## config.mk

```make
export PLATFORM = ihp-sg13g2
export DESIGN_NAME = credito_moedas
export DESIGN_NICKNAME = d
export VERILOG_FILES = /design/src/rtl/pacote_maquina.sv /design/src/rtl/decod_moeda.sv /design/src/rtl/credito_moedas.sv
export SDC_FILE = /design/constraint.sdc
export NUM_CORES = 1
export LEC_CHECK = 0
export BUFFER_PORTS_ARGS = -buffer_cell sg13g2_buf_4
export CAP_MARGIN = 20
export CORE_UTILIZATION = 40
export CTS_BUF_LIST = sg13g2_buf_2 sg13g2_buf_4 sg13g2_buf_8
export DETAILED_ROUTE_END_ITERATION = 6
export GPL_TIMING_DRIVEN = 0
export PLACE_DENSITY = 0.6
export SETUP_SLACK_MARGIN = 0.05
export SYNTH_ARGS = -nofsm -noshare
export SYNTH_HDL_FRONTEND = slang
export SYNTH_SLANG_ARGS = --single-unit
```

## constraint.sdc

```tcl
create_clock -name clk -period 1.68 [get_ports clk]
set_input_delay 0.084 -clock clk [delete_from_list [all_inputs] [get_ports clk]]
set_output_delay 0.084 -clock clk [all_outputs]
set_load 0.005 [all_outputs]
```

## src/rtl/pacote_maquina.sv

```systemverilog
// Shared definitions for the vending machine: FSM states, default prices and coin decoding.
package pacote_maquina;

    // Width of the credit register, in 25-cent units
    localparam int unsigned CW = 5;

    // Default machine parameters, in 25-cent units
    localparam int unsigned CAP_PADRAO        = 20;
    localparam int unsigned PRECO_CAFE_PADRAO = 4;
    localparam int unsigned PRECO_SOPA_PADRAO = 6;

    // Credit FSM states
    typedef enum logic [1:0] {
        OCIOSO     = 2'd0,
        CREDITO    = 2'd1,
        DEVOLVENDO = 2'd2
    } estado_t;

    // Decoded coin: value in units plus invalid-code flag
    typedef struct packed {
        logic       invalida;
        logic [2:0] unidades;
    } moeda_dec_t;

    // Coin code to units: 00=1, 01=2, 10=4, 11=invalid
    function automatic moeda_dec_t decodifica_moeda(input logic [1:0] codigo);
        moeda_dec_t d;
        d.invalida = 1'b0;
        d.unidades = 3'd0;
        case (codigo)
            2'b00:   d.unidades = 3'd1;
            2'b01:   d.unidades = 3'd2;
            2'b10:   d.unidades = 3'd4;
            default: d.invalida = 1'b1;
        endcase
        return d;
    endfunction

endpackage

```

## src/rtl/decod_moeda.sv

```systemverilog
// Combinational coin decoder: maps a coin code to its value and an invalid flag.
module decod_moeda
    import pacote_maquina::*;
(
    input  logic [1:0] valor,
    output moeda_dec_t dec_c
);

    // Pure lookup through the shared mapping
    always_comb begin
        dec_c = decodifica_moeda(valor);
    end

endmodule

```

## src/rtl/credito_moedas.sv

```systemverilog
// Credit accumulator for the vending machine: accepts coins, debits sales and returns change.
module credito_moedas
    import pacote_maquina::*;
#(
    parameter int unsigned CAP        = CAP_PADRAO,
    parameter int unsigned PRECO_CAFE = PRECO_CAFE_PADRAO,
    parameter int unsigned PRECO_SOPA = PRECO_SOPA_PADRAO
) (
    input  logic          clk,
    input  logic          rst,
    input  logic          moeda_valid,
    input  logic [1:0]    moeda_valor,
    input  logic          cafeBtn,
    input  logic          sopaBtn,
    input  logic          venda_ok,
    input  logic          venda_sopa,
    input  logic          devolver,
    input  logic          troco_ack,
    output logic          dinheiro,
    output logic [CW-1:0] credito,
    output logic          moeda_rejeitada,
    output logic          troco_valid,
    output logic          ocupado
);

    // One extra bit so credit + coin never wraps before the CAP test
    localparam int unsigned SW = CW + 1;

    localparam logic [SW-1:0] CAP_S        = SW'(CAP);
    localparam logic [SW-1:0] PRECO_CAFE_S = SW'(PRECO_CAFE);
    localparam logic [SW-1:0] PRECO_SOPA_S = SW'(PRECO_SOPA);

    estado_t       estado;
    moeda_dec_t    dec_c;

    logic          ativo_c;
    logic          moeda_cand_c;
    logic          aceita_c;
    logic          debito_c;
    logic [SW-1:0] cred_s_c;
    logic [SW-1:0] moeda_s_c;
    logic [SW-1:0] preco_s_c;
    logic [SW-1:0] soma_c;
    logic [SW-1:0] liq_c;

    decod_moeda u_decod_moeda (
        .valor (moeda_valor),
        .dec_c (dec_c)
    );

    // Coins and sales act only outside DEVOLVENDO, and a return request in CREDITO pre-empts both
    assign ativo_c = (estado != DEVOLVENDO) && !(devolver && (estado == CREDITO));

    // Net credit: try the coin with the debit first, fall back to debit alone if the coin overflows CAP
    always_comb begin
        cred_s_c     = SW'(credito);
        preco_s_c    = venda_sopa ? PRECO_SOPA_S : PRECO_CAFE_S;
        moeda_cand_c = moeda_valid && !dec_c.invalida && ativo_c;
        moeda_s_c    = moeda_cand_c ? SW'(dec_c.unidades) : '0;
        soma_c       = cred_s_c + moeda_s_c;
        debito_c     = venda_ok && ativo_c && (preco_s_c <= soma_c);
        liq_c        = debito_c ? (soma_c - preco_s_c) : soma_c;
        aceita_c     = moeda_cand_c && (liq_c <= CAP_S);
        if (moeda_cand_c && !aceita_c) begin
            debito_c = venda_ok && ativo_c && (preco_s_c <= cred_s_c);
            liq_c    = debito_c ? (cred_s_c - preco_s_c) : cred_s_c;
        end
    end

    // Enough credit for the current button selection; never while returning change
    always_comb begin
        dinheiro = 1'b0;
        if ((estado != DEVOLVENDO) && cafeBtn) begin
            dinheiro = sopaBtn ? (SW'(credito) >= PRECO_SOPA_S)
                               : (SW'(credito) >= PRECO_CAFE_S);
        end
    end

    // State, credit and registered status outputs
    always_ff @(posedge clk or posedge rst) begin
        if (rst) begin
            estado          <= OCIOSO;
            credito         <= '0;
            moeda_rejeitada <= 1'b0;
            troco_valid     <= 1'b0;
            ocupado         <= 1'b0;
        end else begin
            moeda_rejeitada <= moeda_valid && !aceita_c;
            case (estado)
                OCIOSO: begin
                    credito <= CW'(liq_c);
                    if (liq_c != '0) begin
                        estado <= CREDITO;
                    end
                end
                CREDITO: begin
                    if (devolver) begin
                        estado      <= DEVOLVENDO;
                        troco_valid <= 1'b1;
                        ocupado     <= 1'b1;
                    end else begin
                        credito <= CW'(liq_c);
                        if (liq_c == '0) begin
                            estado <= OCIOSO;
                        end
                    end
                end
                DEVOLVENDO: begin
                    if (troco_valid && troco_ack) begin
                        credito <= credito - CW'(1);
                        if (credito == CW'(1)) begin
                            estado      <= OCIOSO;
                            troco_valid <= 1'b0;
                            ocupado     <= 1'b0;
                        end
                    end
                end
                default: begin
                    estado      <= OCIOSO;
                    troco_valid <= 1'b0;
                    ocupado     <= 1'b0;
                end
            endcase
        end
    end

endmodule

```

## ihp-sg13g2_excerpts/config.mk

```make
# Some lines of ihp-sg13g2/config.mk
# The design's config.mk overrides what is set with ?=.
export DONT_USE_CELLS += \
sg13g2_lgcp_1 \
sg13g2_sighold \
sg13g2_slgcp_1 \
sg13g2_dfrbp_2
export IO_PLACER_V ?= Metal2
export IO_PLACER_H ?= Metal3
export MIN_ROUTING_LAYER    ?= Metal2
export MAX_ROUTING_LAYER    ?= Metal5
```

## ihp-sg13g2_excerpts/tech.lef

```lef
# Some lines of ihp-sg13g2/lef/sg13g2_tech.lef
LAYER Metal2
  TYPE ROUTING ;
  DIRECTION VERTICAL ;
  PITCH 0.48 ;
  WIDTH 0.20 ;
END Metal2
LAYER Metal3
  TYPE ROUTING ;
  DIRECTION HORIZONTAL ;
  PITCH 0.42 ;
  WIDTH 0.20 ;
END Metal3
LAYER Metal4
  TYPE ROUTING ;
  DIRECTION VERTICAL ;
  PITCH 0.48 ;
  WIDTH 0.20 ;
END Metal4
LAYER Metal5
  TYPE ROUTING ;
  DIRECTION HORIZONTAL ;
  PITCH 0.42 ;
  WIDTH 0.20 ;
END Metal5
# Some lines of ihp-sg13g2/lef/sg13g2_stdcell.lef
SITE CoreSite
  CLASS CORE ;
  SIZE 0.48 BY 3.78 ;
END CoreSite
```

## ihp-sg13g2_excerpts/setRC.tcl

```tcl
# Some lines of ihp-sg13g2/setRC.tcl
# kohm/um and pF/um, for estimates until the routed wires are extracted.
set_layer_rc -layer Metal2 -resistance 2.53519E-03 -capacitance 1.69121E-04
set_layer_rc -layer Metal3 -resistance 1.54329E-03 -capacitance 1.82832E-04
set_layer_rc -layer Metal4 -resistance 6.31424E-04 -capacitance 1.66454E-04
set_layer_rc -layer Metal5 -resistance 6.84051E-04 -capacitance 8.57431E-05
set_wire_rc -signal -resistance 2.07259E-03 -capacitance 1.73072E-04
set_wire_rc -clock -resistance 2.48603E-03 -capacitance 1.44812E-04
```

## ihp-sg13g2_excerpts/cells.lib

```liberty
/* Parts of the Liberty data used for synthesis and timing (excerpt, values as in the source). It
   holds, for a selection of cell families, the type with the most instances after synthesis (run
   1). Some cells of the worst setup path after layout (run 1) are included. Delay tables are given
   for some arcs of that path, cut to the rows and columns near its slews and loads. Where several
   tables fit an arc's edges, the slowest sets its delay; tables that set no delay on this path are
   left out. Everything else is left out. */
/* ihp-sg13g2/lib/sg13g2_stdcell_typ_1p20V_25C.lib */
library (sg13g2_stdcell_typ_1p20V_25C) {
  delay_model : table_lookup;
  capacitive_load_unit (1,pf);
  leakage_power_unit : "1pW";
  time_unit : "1ns";
  voltage_unit : "1V";
  nom_temperature : 25;
  nom_voltage : 1.2;
  operating_conditions (sg13g2_stdcell_typ_1p20V_25C) {
    process : 1;
    temperature : 25;
    voltage : 1.2;
  }
  lu_table_template (TIMING_DELAY_7x7ds1) {
    variable_1 : input_net_transition;
    variable_2 : total_output_net_capacitance;
  }
  cell (sg13g2_a21oi_1) {
    area : 9.072;
    pin (Y) {
      direction : "output";
      function : "!((A1*A2)+B1)";
      timing () {
        related_pin : "B1";
        timing_sense : negative_unate;
        timing_type : combinational;
        when : "(A1 * !A2)";
        cell_rise (TIMING_DELAY_7x7ds1) {
          index_1 ("0.0966, 0.174");
          index_2 ("0.001, 0.0234, 0.039");
          values ( \
            "0.0714742, 0.213119, 0.303945", \
            "0.0880628, 0.246723, 0.338496" \
          );
        }
      }
    }
    pin (A1) {
      direction : "input";
      capacitance : 0.00301392;
      rise_capacitance : 0.00298592;
      fall_capacitance : 0.00304192;
    }
    pin (A2) {
      direction : "input";
      capacitance : 0.00304949;
      rise_capacitance : 0.00309582;
      fall_capacitance : 0.00300316;
    }
    pin (B1) {
      direction : "input";
      capacitance : 0.00287829;
      rise_capacitance : 0.0029488;
      fall_capacitance : 0.00280779;
    }
  }
  cell (sg13g2_buf_2) {
    area : 9.072;
    pin (X) {
      direction : "output";
      function : "A";
      timing () {
        related_pin : "A";
        timing_sense : positive_unate;
        timing_type : combinational;
        cell_fall (TIMING_DELAY_7x7ds1) {
          index_1 ("0.0186, 0.0966, 0.174");
          index_2 ("0.001, 0.0468, 0.078");
          values ( \
            "0.0610477, 0.122568, 0.157706", \
            "0.0973287, 0.160149, 0.195372", \
            "0.121182, 0.185907, 0.221283" \
          );
        }
      }
    }
    pin (A) {
      direction : "input";
      capacitance : 0.00261926;
      rise_capacitance : 0.002663;
      fall_capacitance : 0.00257552;
    }
  }
  cell (sg13g2_dfrbpq_2) {
    area : 50.8032;
    pin (Q) {
      direction : "output";
      function : "IQ";
      timing () {
        related_pin : "CLK";
        timing_sense : non_unate;
        timing_type : rising_edge;
        cell_fall (TIMING_DELAY_7x7ds1) {
          index_1 ("0.0186, 0.0966, 0.174");
          index_2 ("0.001, 0.0468");
          values ( \
            "0.166796, 0.229169", \
            "0.204373, 0.266674", \
            "0.229688, 0.291984" \
          );
        }
      }
    }
    pin (CLK) {
      direction : "input";
      capacitance : 0.00277906;
      rise_capacitance : 0.00297907;
      fall_capacitance : 0.00254571;
    }
    pin (D) {
      direction : "input";
      capacitance : 0.00142328;
      rise_capacitance : 0.00141333;
      fall_capacitance : 0.00143324;
    }
    pin (RESET_B) {
      direction : "input";
      capacitance : 0.00513072;
      rise_capacitance : 0.00514108;
      fall_capacitance : 0.00512209;
    }
    ff (IQ,IQN) {
      clear : "RESET_B'";
      clocked_on : "CLK";
      next_state : "D";
    }
  }
  cell (sg13g2_inv_1) {
    area : 5.4432;
    cell_leakage_power : 63.0032;
    pin (Y) {
      direction : "output";
      function : "!(A)";
    }
    pin (A) {
      direction : "input";
      capacitance : 0.00286745;
      rise_capacitance : 0.0029192;
      fall_capacitance : 0.00281571;
    }
  }
  cell (sg13g2_mux2_1) {
    area : 18.144;
    pin (X) {
      direction : "output";
      function : "(!S*A0)+(S*A1)";
      timing () {
        related_pin : "S";
        timing_sense : negative_unate;
        timing_type : combinational;
        when : "(A0 * !A1)";
        cell_fall (TIMING_DELAY_7x7ds1) {
          index_1 ("0.0966, 0.174, 0.3294, 0.6408");
          index_2 ("0.001, 0.0234");
          values ( \
            "0.171992, 0.237997", \
            "0.193266, 0.259153", \
            "0.223782, 0.289763", \
            "0.268417, 0.334422" \
          );
        }
      }
    }
    pin (A0) {
      direction : "input";
      capacitance : 0.00278055;
      rise_capacitance : 0.00282301;
      fall_capacitance : 0.00273808;
    }
    pin (A1) {
      direction : "input";
      capacitance : 0.00288461;
      rise_capacitance : 0.0029269;
      fall_capacitance : 0.00284232;
    }
    pin (S) {
      direction : "input";
      capacitance : 0.00505031;
      rise_capacitance : 0.00509659;
      fall_capacitance : 0.00500403;
    }
  }
  cell (sg13g2_nand2_1) {
    area : 7.2576;
    cell_leakage_power : 81.2456;
    pin (Y) {
      direction : "output";
      function : "!(A*B)";
    }
    pin (A) {
      direction : "input";
      capacitance : 0.00288593;
      rise_capacitance : 0.00292764;
      fall_capacitance : 0.00284422;
    }
    pin (B) {
      direction : "input";
      capacitance : 0.00297812;
      rise_capacitance : 0.00309603;
      fall_capacitance : 0.0028602;
    }
  }
  cell (sg13g2_nand3b_1) {
    area : 12.7008;
    pin (Y) {
      direction : "output";
      function : "!(!A_N*B*C)";
      timing () {
        related_pin : "B";
        timing_sense : negative_unate;
        timing_type : combinational;
        cell_fall (TIMING_DELAY_7x7ds1) {
          index_1 ("0.0186, 0.0966, 0.174");
          index_2 ("0.001, 0.0234, 0.039");
          values ( \
            "0.0562315, 0.19242, 0.285745", \
            "0.0810279, 0.225939, 0.319727", \
            "0.0980159, 0.25704, 0.352557" \
          );
        }
      }
    }
    pin (A_N) {
      direction : "input";
      capacitance : 0.00222256;
      rise_capacitance : 0.00225252;
      fall_capacitance : 0.00219259;
    }
    pin (B) {
      direction : "input";
      capacitance : 0.00297309;
      rise_capacitance : 0.00307879;
      fall_capacitance : 0.00286738;
    }
    pin (C) {
      direction : "input";
      capacitance : 0.00298984;
      rise_capacitance : 0.00311115;
      fall_capacitance : 0.00286853;
    }
  }
  cell (sg13g2_nor2_1) {
    area : 7.2576;
    cell_leakage_power : 82.9235;
    pin (Y) {
      direction : "output";
      function : "!(A+B)";
    }
    pin (A) {
      direction : "input";
      capacitance : 0.00304068;
      rise_capacitance : 0.00301218;
      fall_capacitance : 0.00306918;
    }
    pin (B) {
      direction : "input";
      capacitance : 0.00291906;
      rise_capacitance : 0.00299277;
      fall_capacitance : 0.00284534;
    }
  }
  cell (sg13g2_o21ai_1) {
    area : 9.072;
    cell_leakage_power : 126.64;
    pin (Y) {
      direction : "output";
      function : "!((A1+A2)*B1)";
      timing () {
        related_pin : "B1";
        timing_sense : negative_unate;
        timing_type : combinational;
        when : "(!A1 * A2)";
        cell_fall (TIMING_DELAY_7x7ds1) {
          index_1 ("0.0186, 0.0966");
          index_2 ("0.001, 0.0234");
          values ( \
            "0.0305325, 0.125421", \
            "0.0513187, 0.164905" \
          );
        }
      }
    }
    pin (A1) {
      direction : "input";
      capacitance : 0.00337155;
      rise_capacitance : 0.00346418;
      fall_capacitance : 0.00327892;
    }
    pin (A2) {
      direction : "input";
      capacitance : 0.0033406;
      rise_capacitance : 0.00352754;
      fall_capacitance : 0.00315366;
    }
    pin (B1) {
      direction : "input";
      capacitance : 0.00320963;
      rise_capacitance : 0.00329962;
      fall_capacitance : 0.00311964;
    }
  }
}
```

======== The excerpt's cells in the synthesized netlist (run 1) ========
cells by type
  cell type                      count  area of all instances (um^2)
  o21ai_1                        27     244.9
  nand2_1                        18     130.6
  nor2_1                         12     87.1
  inv_1                          11     59.9
  a21oi_1                        10     90.7
  mux2_1                         2      36.3
  nand3b_1                       2      25.4
  types not in the excerpt (22)  89     1,318.8
  all cells                      171    1,993.8

======== Slew, load and delay along the final worst setup path (run 1) ========
With extracted wires. A load is pins plus wire; the timer also models wire resistance, so a delay can differ from the table's value at that load.
start of the path
  kind .................................... register to register
  clock arrival at the launching flip-flop .. 0.1638 ns
arcs
  cell type  timing arc  edge in and out  wire delay to the input (ns)  input transition (ns)  fanout  load capacitance (pF)  cell delay (ns)  output arrival (ns)
  dfrbpq_2   CLK->Q      rise->fall       0.0000                        0.0384                 3       0.0130                 0.1926           0.3565
  buf_2      A->X        fall->fall       0.0002                        0.0332                 4       0.0175                 0.0900           0.4466
  nand2b_2   B->Y        fall->rise       0.0002                        0.0390                 6       0.0258                 0.0641           0.5109
  buf_2      A->X        rise->rise       0.0002                        0.0675                 3       0.0243                 0.1154           0.6264
  buf_8      A->X        rise->rise       0.0002                        0.0601                 8       0.0454                 0.0934           0.7200
  nand4_1    C->Y        rise->fall       0.0004                        0.0362                 1       0.0051                 0.1179           0.8383
  a21oi_1    B1->Y       fall->rise       0.0001                        0.1084                 1       0.0046                 0.0973           0.9357
  o21ai_1    B1->Y       rise->fall       0.0000                        0.0771                 1       0.0036                 0.0587           0.9944
  buf_2      A->X        fall->fall       0.0000                        0.0459                 3       0.0129                 0.0897           1.0842
  buf_2      A->X        fall->fall       0.0003                        0.0326                 4       0.0159                 0.0876           1.1721
  nand4_1    B->Y        fall->rise       0.0001                        0.0366                 1       0.0039                 0.0466           1.2188
  nand3b_1   B->Y        rise->fall       0.0000                        0.0567                 2       0.0135                 0.1467           1.3656
  o21ai_1    A2->Y       fall->rise       0.0003                        0.1349                 3       0.0156                 0.2092           1.5751
  mux2_1     S->X        rise->fall       0.0001                        0.1910                 1       0.0046                 0.2073           1.7825
  o21ai_1    A2->Y       fall->rise       0.0000                        0.0403                 1       0.0024                 0.0766           1.8592
at the end point
  arrival ................................. 1.8592 ns
  data required time ...................... 1.7183 ns
  slack ................................... -0.1410 ns

==> reports/metrics.cfg, run 1 <==
[grt]
grt_max_degree=9
grt_usage=0.06358
gr-total-overflow=0
grt_pass1_vias=1415
grt_first_pass_wirelength_um=8064
antenna_found_initial=0

[clocking]
clock_sinks=9
cts_tree=built
htree_levels=1
hold_buffers=0
clockBufferDepth=2
clk_latency_ns=0.16
cts-root-buf=buf_4
cts-buffers-inserted=3
path_clk_slew_ns=0.04

[timing]
finalSetupTns_ns=-0.6601
drv_fanout=0
hold_viol_final=0
rsz0062_at_grt=true
worstMarginPinSlew_ns=0.2471
whs_ns=0.1086
max_freq_mhz=549.2
finClkSkew_ns=0.002871
drv_slew=0
max_slew_margin=0.9014
post-route-period-util=1.084
post-route-min-period_ns=1.821
finalWorstSetupSlack_ns=-0.1410
finalSetupViolations=7

[cells_and_area]
fin_area_mm2=0.002752
nNetsFinal=250
fin_cells=238
synthToLayoutAreaGrowth_pct=38.03
fill_cells=301
final_layout_size_suffix_gt1_frac=0.2101
diodes=0

[floorplan]
die_height_um=105.6
die_area_mm2=0.01115
die_x_um=105.6
num_tap_cells=0
num_io_pins=20
initial_core_util=0.4182
core-area_mm2=0.004768
core.rowCount=18

[worst_setup_path]
r2r_setup_slack_ns=-0.14
end_kind=flop
worstPathCellList=buf_2 > nand2b_2 > buf_2 > buf_8 > nand4_1 > a21oi_1 > o21ai_1 > buf_2 > buf_2 > nand4_1 > nand3b_1 > o21ai_1 > mux2_1 > o21ai_1
r2r_cells=14
cp_common_cell=buf_2
cp_top_family=buffers and inverters
max_stage_delay_ns=0.21
timing.rr.start=estado[1]$_DFFE_PP0P_
required_ns=1.72
cp.buffers_inverters=5
cp_slowest_cell=o21ai_1
worst-path-stages=14
crit_type=reg -> reg
start_kind=flop
timing.critical_path.arrival_ns=1.86
cp_max_fo=8
r2r_end=credito[1]$_DFFE_PP0P_

[yosys]
synth_top_area_cell=dfrbpq_1
ys_seq_area_frac=0.2211
synth.area.mux_share=0.01820
synthFlopType=dfrbpq_1
synth_comb_area_leader=simple AND/OR/NAND/NOR gates
synth_warnings=1
ys_ff_latch=9
synthTopCellsByArea=dfrbpq_1 22%, o21ai_1 12%, nand2_1 6.6%, nand4_1 4.9%, a21oi_1 4.6%
synth-simple-area-share=0.3722
netlist_area_mm2=0.001994
syn_avg_cell_area_um2=11.66
yosysUniqueCellTypes=29
synthCells=171
synth_xor_area_frac=0.04368
synth_compound_area_frac=0.2629
syn_nets=182
synth_top_area_share=0.2211

[hold_path]
hold_end=moeda_rejeitada$_DFF_PP0_
worstHoldStart=moeda_valid
min_path_cells=3
min_path_type=in -> reg

[routing]
first_pass_iters=4
vias=1487
route.detailed.drc=0
routedWlPerCell_um=20.68
drt_iter0_markers=146
vias_per_cell=6.248
ant_nets=0
postRouteWirelength_um=4922

[power]
p_leak_nw=136.6
p_per_area_mw_per_mm2=154.7
max-vdd-ir-drop_uv=435.8
p_total_w=0.0004258

[outcome]
outcome=complete, but fails checks
violations=setup timing

[flow_run]
maxCapViolCount=0

[placement]
globalplace.congestion=0.5017
dpl.cell_count=198
postPlaceCellArea_mm2=0.002330
port_buffers=19
dp_hpwl_um=3746

state kept, by name, indices dropped and copies added, names as in the netlist:
signal           count
credito              5
ocupado              1
moeda_rejeitada      1
estado               2
placed cells by master, fill, tap and decap left out, types with 7 or more instances in the layout:
master / instances
buf_1: 40
buf_4: 24
nand2_1: 17
inv_1: 11
a21oi_1: 10
o21ai_1: 27
nor2_1: 10
nand3_1: 7
nand4_1: 9
buf_2: 7
cells by family (layout without fill, tap and decap cells):
group                  after synthesis  in the layout
AO/OA/AOI/OAI                       52             52
XOR/XNOR                             6              6
buffers and inverters               21             88
flip-flops                           9              9
multiplexers                         2              2
AND/OR/NAND/NOR                     81             81
Yosys cell counts (2+ instances only):
master and instances:
a22oi_1 6, o21ai_1 27, nor3_1 7, inv_1 11, nand2_1 18, buf_4 2, nor2b_1 4, nor2_1 12
a221oi_1 4, buf_1 7, nand3b_1 2, and2_1 6, nand4_1 9, nor4_1 2, and3_1 3, nand2b_1 5
nand3_1 7, or2_1 2, a21oi_1 10, dfrbpq_1 9, a21o_1 4, xnor2_1 6, mux2_1 2
through the flow:
stage          utilization  setup slack (ns)
5_1_grt             0.5772           -0.2752
3_5_place_dp        0.4886           -0.5224
6_report            0.5772           -0.1410
2_1_floorplan            -          -0.05691
4_1_cts             0.5525           -0.1433
3_3_place_gp        0.4764           -0.3378
worst max path at each step:
stage                                startpoint                     end
after floorplan           estado[1]$_DFFE_PP0P_  credito[1]$_DFFE_PP0P_
after global placement    estado[1]$_DFFE_PP0P_  credito[1]$_DFFE_PP0P_
after detailed placement  estado[1]$_DFFE_PP0P_  credito[1]$_DFFE_PP0P_
after CTS                 estado[1]$_DFFE_PP0P_  credito[1]$_DFFE_PP0P_
after global routing      estado[1]$_DFFE_PP0P_  credito[1]$_DFFE_PP0P_
final                     estado[1]$_DFFE_PP0P_  credito[1]$_DFFE_PP0P_
cell type report:
cell class / count / area (um2) / share of cell area
plain buffers: 10 / 130.6 / 0.04746
clock buffers: 3 / 43.55 / 0.01582
inverters: 11 / 61.69 / 0.02241
flip-flops and latches: 9 / 446.3 / 0.1622
clock inverters: 1 / 5.443 / 0.001978
repair buffers: 63 / 645.9 / 0.2347
multi-input cells: 141 / 1419 / 0.5155
worst min-delay path: cells and delay by family:
family / cells / cell delay, ns
buffers and inverters: 2 / 0.11
AOI/OAI and AO/OA: 1 / 0.04
routing by layer:
metal   up-vias  global-route usage  routed length (um)
Metal1      759                   -                   -
Metal2      663              0.1718                2495
Metal3       65             0.09073                1994
Metal4        0            0.002656                 432
Metal5        -                   0                   0
what timing repair did:
action / in CTS / in global routing
resized for setup: 17 / 10
setup buffers: 24 / 13
setup endpoints to repair: 7 / 7
pin swaps: 22 / 17
report_power, final:
part	internal (W)	switching [W]	total (W)
Combinational	0.0000179	0.0000152	0.0000331
Clock	0.0000671	0.0000456	0.000113
Sequential	0.000280	0.000000203	0.000280
Note: power is estimated with default switching activity, not from simulation.
==> inputs of run 2 (changes only) <==
Settings changed: CAP_MARGIN 20 to 0, MAX_ROUTING_LAYER from default to Metal4.
==> reports/metrics.cfg, run 2 (same netlist as run 1, synthesis figures left out) <==
[outcome]
outcome=complete, but fails checks
violations=setup timing

[clocking]
clockBufferDepth=2
cts-buffers-inserted=3
cts-root-buf=buf_4
htree_levels=1
clk_latency_ns=0.16
clock_sinks=9
hold_buffers=0
path_clk_slew_ns=0.04
cts_tree=built

[worst_setup_path]
required_ns=1.72
crit_type=reg -> reg
cp_slowest_cell=mux2_1
cp_max_fo=8
max_stage_delay_ns=0.21
worstPathCellList=buf_4 > buf_8 > o21ai_1 > a21o_2 > o21ai_1 > buf_1 > buf_1 > and3_1 > a221oi_1 > a21oi_2 > o21ai_1 > mux2_1 > o21ai_1
cp_common_cell=o21ai_1
end_kind=flop
timing.critical_path.arrival_ns=1.84
start_kind=flop

[routing]
wl_metal2_um=2525
ant_nets=0
vias_per_cell=6.258
routedWlPerCell_um=20.35
route.detailed.drc=0
wl_metal3_um=1952
wl_metal4_um=324
first_pass_iters=4
postRouteWirelength_um=4802
drt_iter0_markers=117
vias=1477

[power]
p_total_w=0.0004246
p_per_area_mw_per_mm2=155.1
p_leak_nw=136.8
max-vdd-ir-drop_uv=435.4

[cells_and_area]
final_cell_mix=38 x buf_1, 27 x o21ai_1, 25 x buf_4
multiInputGateArea_mm2=0.001415
final_common_cell=buf_1
nNetsFinal=248
final_util=0.5742
regMostFlops=credito
diodes=0
final_layout_size_suffix_gt1_frac=0.2034
synthToLayoutAreaGrowth_pct=37.31
reg_top3=credito x5, estado x2
regArea_um2=444.5
largest_reg_flops=5
fill_cells=303

[floorplan]
num_io_pins=20
die_height_um=105.6
num_tap_cells=0
die_area_mm2=0.01115
core.rowCount=18
die_x_um=105.6
core-area_mm2=0.004768
initial_core_util=0.4182

[timing]
max_slew_margin=0.9024
max_freq_mhz=555.1
finClkSkew_ns=0.002721
drv_fanout=0
finalSetupViolations=7
post-route-period-util=1.072
drv_slew=0
finalSetupTns_ns=-0.5490
whs_ns=0.1077
finalWorstSetupSlack_ns=-0.1215
post-route-min-period_ns=1.801
rsz0062_at_grt=true
worstMarginPinSlew_ns=0.2447
hold_viol_final=0

[grt]
antenna_found_initial=0
grt_max_degree=9
gr-total-overflow=0
grt_usage=0.08862
grt_first_pass_wirelength_um=8071
grt_pass1_vias=1412

[flow_run]
maxCapViolCount=0

[hold_path]
min_path_type=in -> reg

[placement]
globalplace.congestion=0.6194
post-place-ws_ns=-0.5224
dp_hpwl_um=3746
port_buffers=19

run 2: changes by cell type in the layout (fill, tap and decap cells not counted):
cell,before,now
buf_4,24,25
nor2_1,10,11
dfrbpq_2,3,2
buf_1,40,38
buf_2,7,6
nor2_2,2,1
dfrbpq_1,6,7
run 2: repair_timing:
item | CTS | global route
setup buffers | 24 | 11
setup endpoints to repair | 7 | 7
gates resized for setup | 17 | 8
pin swaps | 22 | 15
run 2: worst paths after layout:
check | end | depth (start not counted) | start | slack, ns
max in group asynchronous | credito[0]$_DFFE_PP0P_ | 3 | rst | 1.26
worst min register to register | ocupado$_DFFE_PP0P_ | 2 | ocupado$_DFFE_PP0P_ | 0.35
worst max-delay path | credito[1]$_DFFE_PP0P_ | 13 | credito[0]$_DFFE_PP0P_ | -0.12
min in group asynchronous | moeda_rejeitada$_DFF_PP0_ | 2 | rst | 0.13
worst min-delay path | moeda_rejeitada$_DFF_PP0_ | 3 | moeda_valid | 0.11
worst max register to register | credito[1]$_DFFE_PP0P_ | 13 | credito[0]$_DFFE_PP0P_ | -0.12
run 2: critical path, delay by kind of cell (launching register included):
| family | cells | cell delay [ns] |
|---|---|---|
| buffers and inverters | 4 | 0.34 |
| multiplexers | 1 | 0.21 |
| flip-flops | 1 | 0.18 |
| AO/OA/AOI/OAI | 7 | 0.87 |
| AND/OR/NAND/NOR | 1 | 0.08 |
run 2: power by group:
| group | internal [W] | switching, W | total [W] |
|---|---|---|---|
| clock | 0.0000671 | 0.0000458 | 0.000113 |
| combinational | 0.0000171 | 0.0000147 | 0.0000318 |
| sequential | 0.000280 | 0.000000203 | 0.000280 |
run 2: per-stage QoR:
step	std cells	area [um2]
floorplan	171	1996
global placement	190	2272
detailed placement	198	2330
finish	236	2738
CTS	226	2635
global route	236	2738
run 2: per-layer routing:
layer   GRT usage  part of all wire
Metal5          -                 0
Metal4   0.002213             0.067
Metal3    0.09040              0.41
Metal2     0.1726              0.53
run 2: layout make-up:
| cell class | count | share of cell area |
|---|---|---|
| Multi-Input combinational cell | 141 | 0.5169 |
| Timing Repair Buffer | 61 | 0.2306 |
| Sequential cell | 9 | 0.1624 |
| Buffer | 10 | 0.04970 |
| Inverter | 11 | 0.02253 |
| Clock buffer | 3 | 0.01590 |
| Clock inverter | 1 | 0.001988 |
==> inputs of run 3 (changes only) <==
Settings changed: BUFFER_PORTS_ARGS -buffer_cell sg13g2_buf_4 to -buffer_cell sg13g2_buf_2.
==> reports/metrics.cfg, run 3 (same netlist as run 1, synthesis figures left out) <==
[placement]
globalplace.congestion=0.6084
postPlaceCellArea_mm2=0.002226
dp_hpwl_um=3670
port_buffers=19

[worst_setup_path]
end_kind=flop
worstPathCellList=buf_8 > buf_2 > inv_2 > a21o_2 > o21ai_1 > o21ai_1 > a221oi_1 > a21oi_2 > o21ai_1 > mux2_1 > o21ai_1
crit_type=reg -> reg
max_stage_delay_ns=0.22
start_kind=flop
cp_slowest_cell=a221oi_1
timing.rr.start=credito[2]$_DFFE_PP0P_
cp_common_cell=o21ai_1
r2r_setup_slack_ns=-0.13
cp_max_fo=8
r2r_end=credito[1]$_DFFE_PP0P_
timing.critical_path.arrival_ns=1.84
r2r_cells=11
required_ns=1.71

[cells_and_area]
synthToLayoutAreaGrowth_pct=31.03
fin_area_mm2=0.002613
regMostFlops=credito
final_layout_size_suffix_gt1_frac=0.2000
fill_cells=294
nNetsFinal=247
regArea_um2=446.3
multiInputGateArea_mm2=0.001410
final_cell_mix=37 x buf_1, 27 x buf_2, 27 x o21ai_1
final_common_cell=buf_1
reg_top3=credito x5, estado x2
diodes=0
largest_reg_flops=5

[clocking]
clock_sinks=9
clockBufferDepth=2
cts_tree=built
cts-root-buf=buf_4
cts-buffers-inserted=3
path_clk_slew_ns=0.04
htree_levels=1
clk_latency_ns=0.16

[floorplan]
core-area_mm2=0.004768
num_io_pins=20
die_area_mm2=0.01115
initial_core_util=0.4182
core.rowCount=18
die_height_um=105.6
num_tap_cells=0
die_x_um=105.6

[routing]
vias=1478
first_pass_iters=4
drt_iter0_markers=144
vias_per_cell=6.289
routedWlPerCell_um=21.08
route.detailed.drc=0
postRouteWirelength_um=4953
ant_nets=0

[timing]
rsz0062_at_grt=true
max_slew_margin=0.9040
drv_fanout=0
finClkSkew_ns=0.001226
finalSetupTns_ns=-0.5208
hold_viol_final=0
post-route-min-period_ns=1.807
finalWorstSetupSlack_ns=-0.1266
worstMarginPinSlew_ns=0.2407
finalSetupViolations=7
max_freq_mhz=553.5
drv_slew=0
post-route-period-util=1.075

[hold_path]
worstHoldStart=moeda_valid
min_path_cells=3
hold_end=moeda_rejeitada$_DFF_PP0_
min_path_type=in -> reg

[grt]
grt_usage=0.08915
grt_max_degree=9
grt_pass1_vias=1398
antenna_found_initial=0
gr-total-overflow=0
grt_first_pass_wirelength_um=8186

[power]
p_per_area_mw_per_mm2=160.7
max-vdd-ir-drop_uv=1138
p_leak_nw=145.8

[flow_run]
maxCapViolCount=0

[outcome]
outcome=complete, but fails checks
violations=setup timing

## run 3: changes by cell type in the layout (fill, tap and decap cells not counted)
cell	before	now
dfrbpq_1	7	6
buf_4	25	4
nor2_1	11	12
buf_2	6	27
and2_1	5	6
dfrbpq_2	2	3
buf_1	38	37
and2_2	1	0
nor2_2	1	0
## run 3: how the worst max path moves through the flow
stage | from | to | slack, ns | cells after the start
floorplan | estado[1]$_DFFE_PP0P_ | credito[1]$_DFFE_PP0P_ | -0.06 | 10
global placement | estado[1]$_DFFE_PP0P_ | credito[1]$_DFFE_PP0P_ | -0.35 | 10
detailed placement | estado[1]$_DFFE_PP0P_ | credito[1]$_DFFE_PP0P_ | -0.50 | 11
CTS | estado[1]$_DFFE_PP0P_ | credito[1]$_DFFE_PP0P_ | -0.15 | 12
global route | estado[1]$_DFFE_PP0P_ | credito[1]$_DFFE_PP0P_ | -0.26 | 14
finish | credito[2]$_DFFE_PP0P_ | credito[1]$_DFFE_PP0P_ | -0.13 | 11
## run 3: routing by layer
| layer | GRT usage | up-vias | wire, um |
|---|---|---|---|
| Metal5 | - | - | 0 |
| Metal4 | 0 | 0 | 281 |
| Metal3 | 0.08444 | 62 | 1951 |
| Metal2 | 0.1846 | 663 | 2720 |
| Metal1 | - | 753 | - |
## run 3: final cells by class
type,instances,share of cell area
multi-input combinational,141,0.5396
sequential,9,0.1708
clock inverter,1,0.002083
clock buffer,3,0.01667
timing repair buffer,61,0.2062
buffer,9,0.04097
inverter,11,0.02361
## run 3: report_power, final
| group | switching, W | total (W) | internal, W |
|---|---|---|---|
| Clock | 0.0000466 | 0.000114 | 0.0000671 |
| Combinational | 0.0000146 | 0.0000261 | 0.0000115 |
| Sequential | 0.000000162 | 0.000280 | 0.000280 |
## run 3: repair_timing
| item | 4_1_cts | 5_1_grt |
|---|---|---|
| pin swaps | 21 | 17 |
| setup endpoints to repair | 7 | 7 |
| hold buffers | 0 | 0 |
| gates resized for setup | 16 | 8 |
| setup buffers | 25 | 11 |
## run 3: metrics by stage
| stage | worst slack (ns) | total power (W) | hold slack [ns] | instances | utilization |
|---|---|---|---|---|---|
| after floorplan | -0.05691 | 0.0002931 | 0.1634 | 171 | - |
| after global placement | -0.3457 | 0.0003068 | 0.2863 | 190 | 0.4547 |
| after detailed placement | -0.4964 | 0.0003082 | 0.2892 | 198 | 0.4669 |
| after CTS | -0.1452 | 0.0004217 | 0.1131 | 226 | 0.5323 |
| after global routing | -0.2571 | 0.0004335 | 0.1259 | 235 | 0.5479 |
| final | -0.1266 | 0.0004198 | 0.1183 | 235 | 0.5479 |
## run 3: worst max-delay path: cells and delay by family, from the launching register on
family / cells / cell delay, ns
compound gates: 7 / 0.99
buf+inv: 3 / 0.28
flops: 1 / 0.20
mux: 1 / 0.21
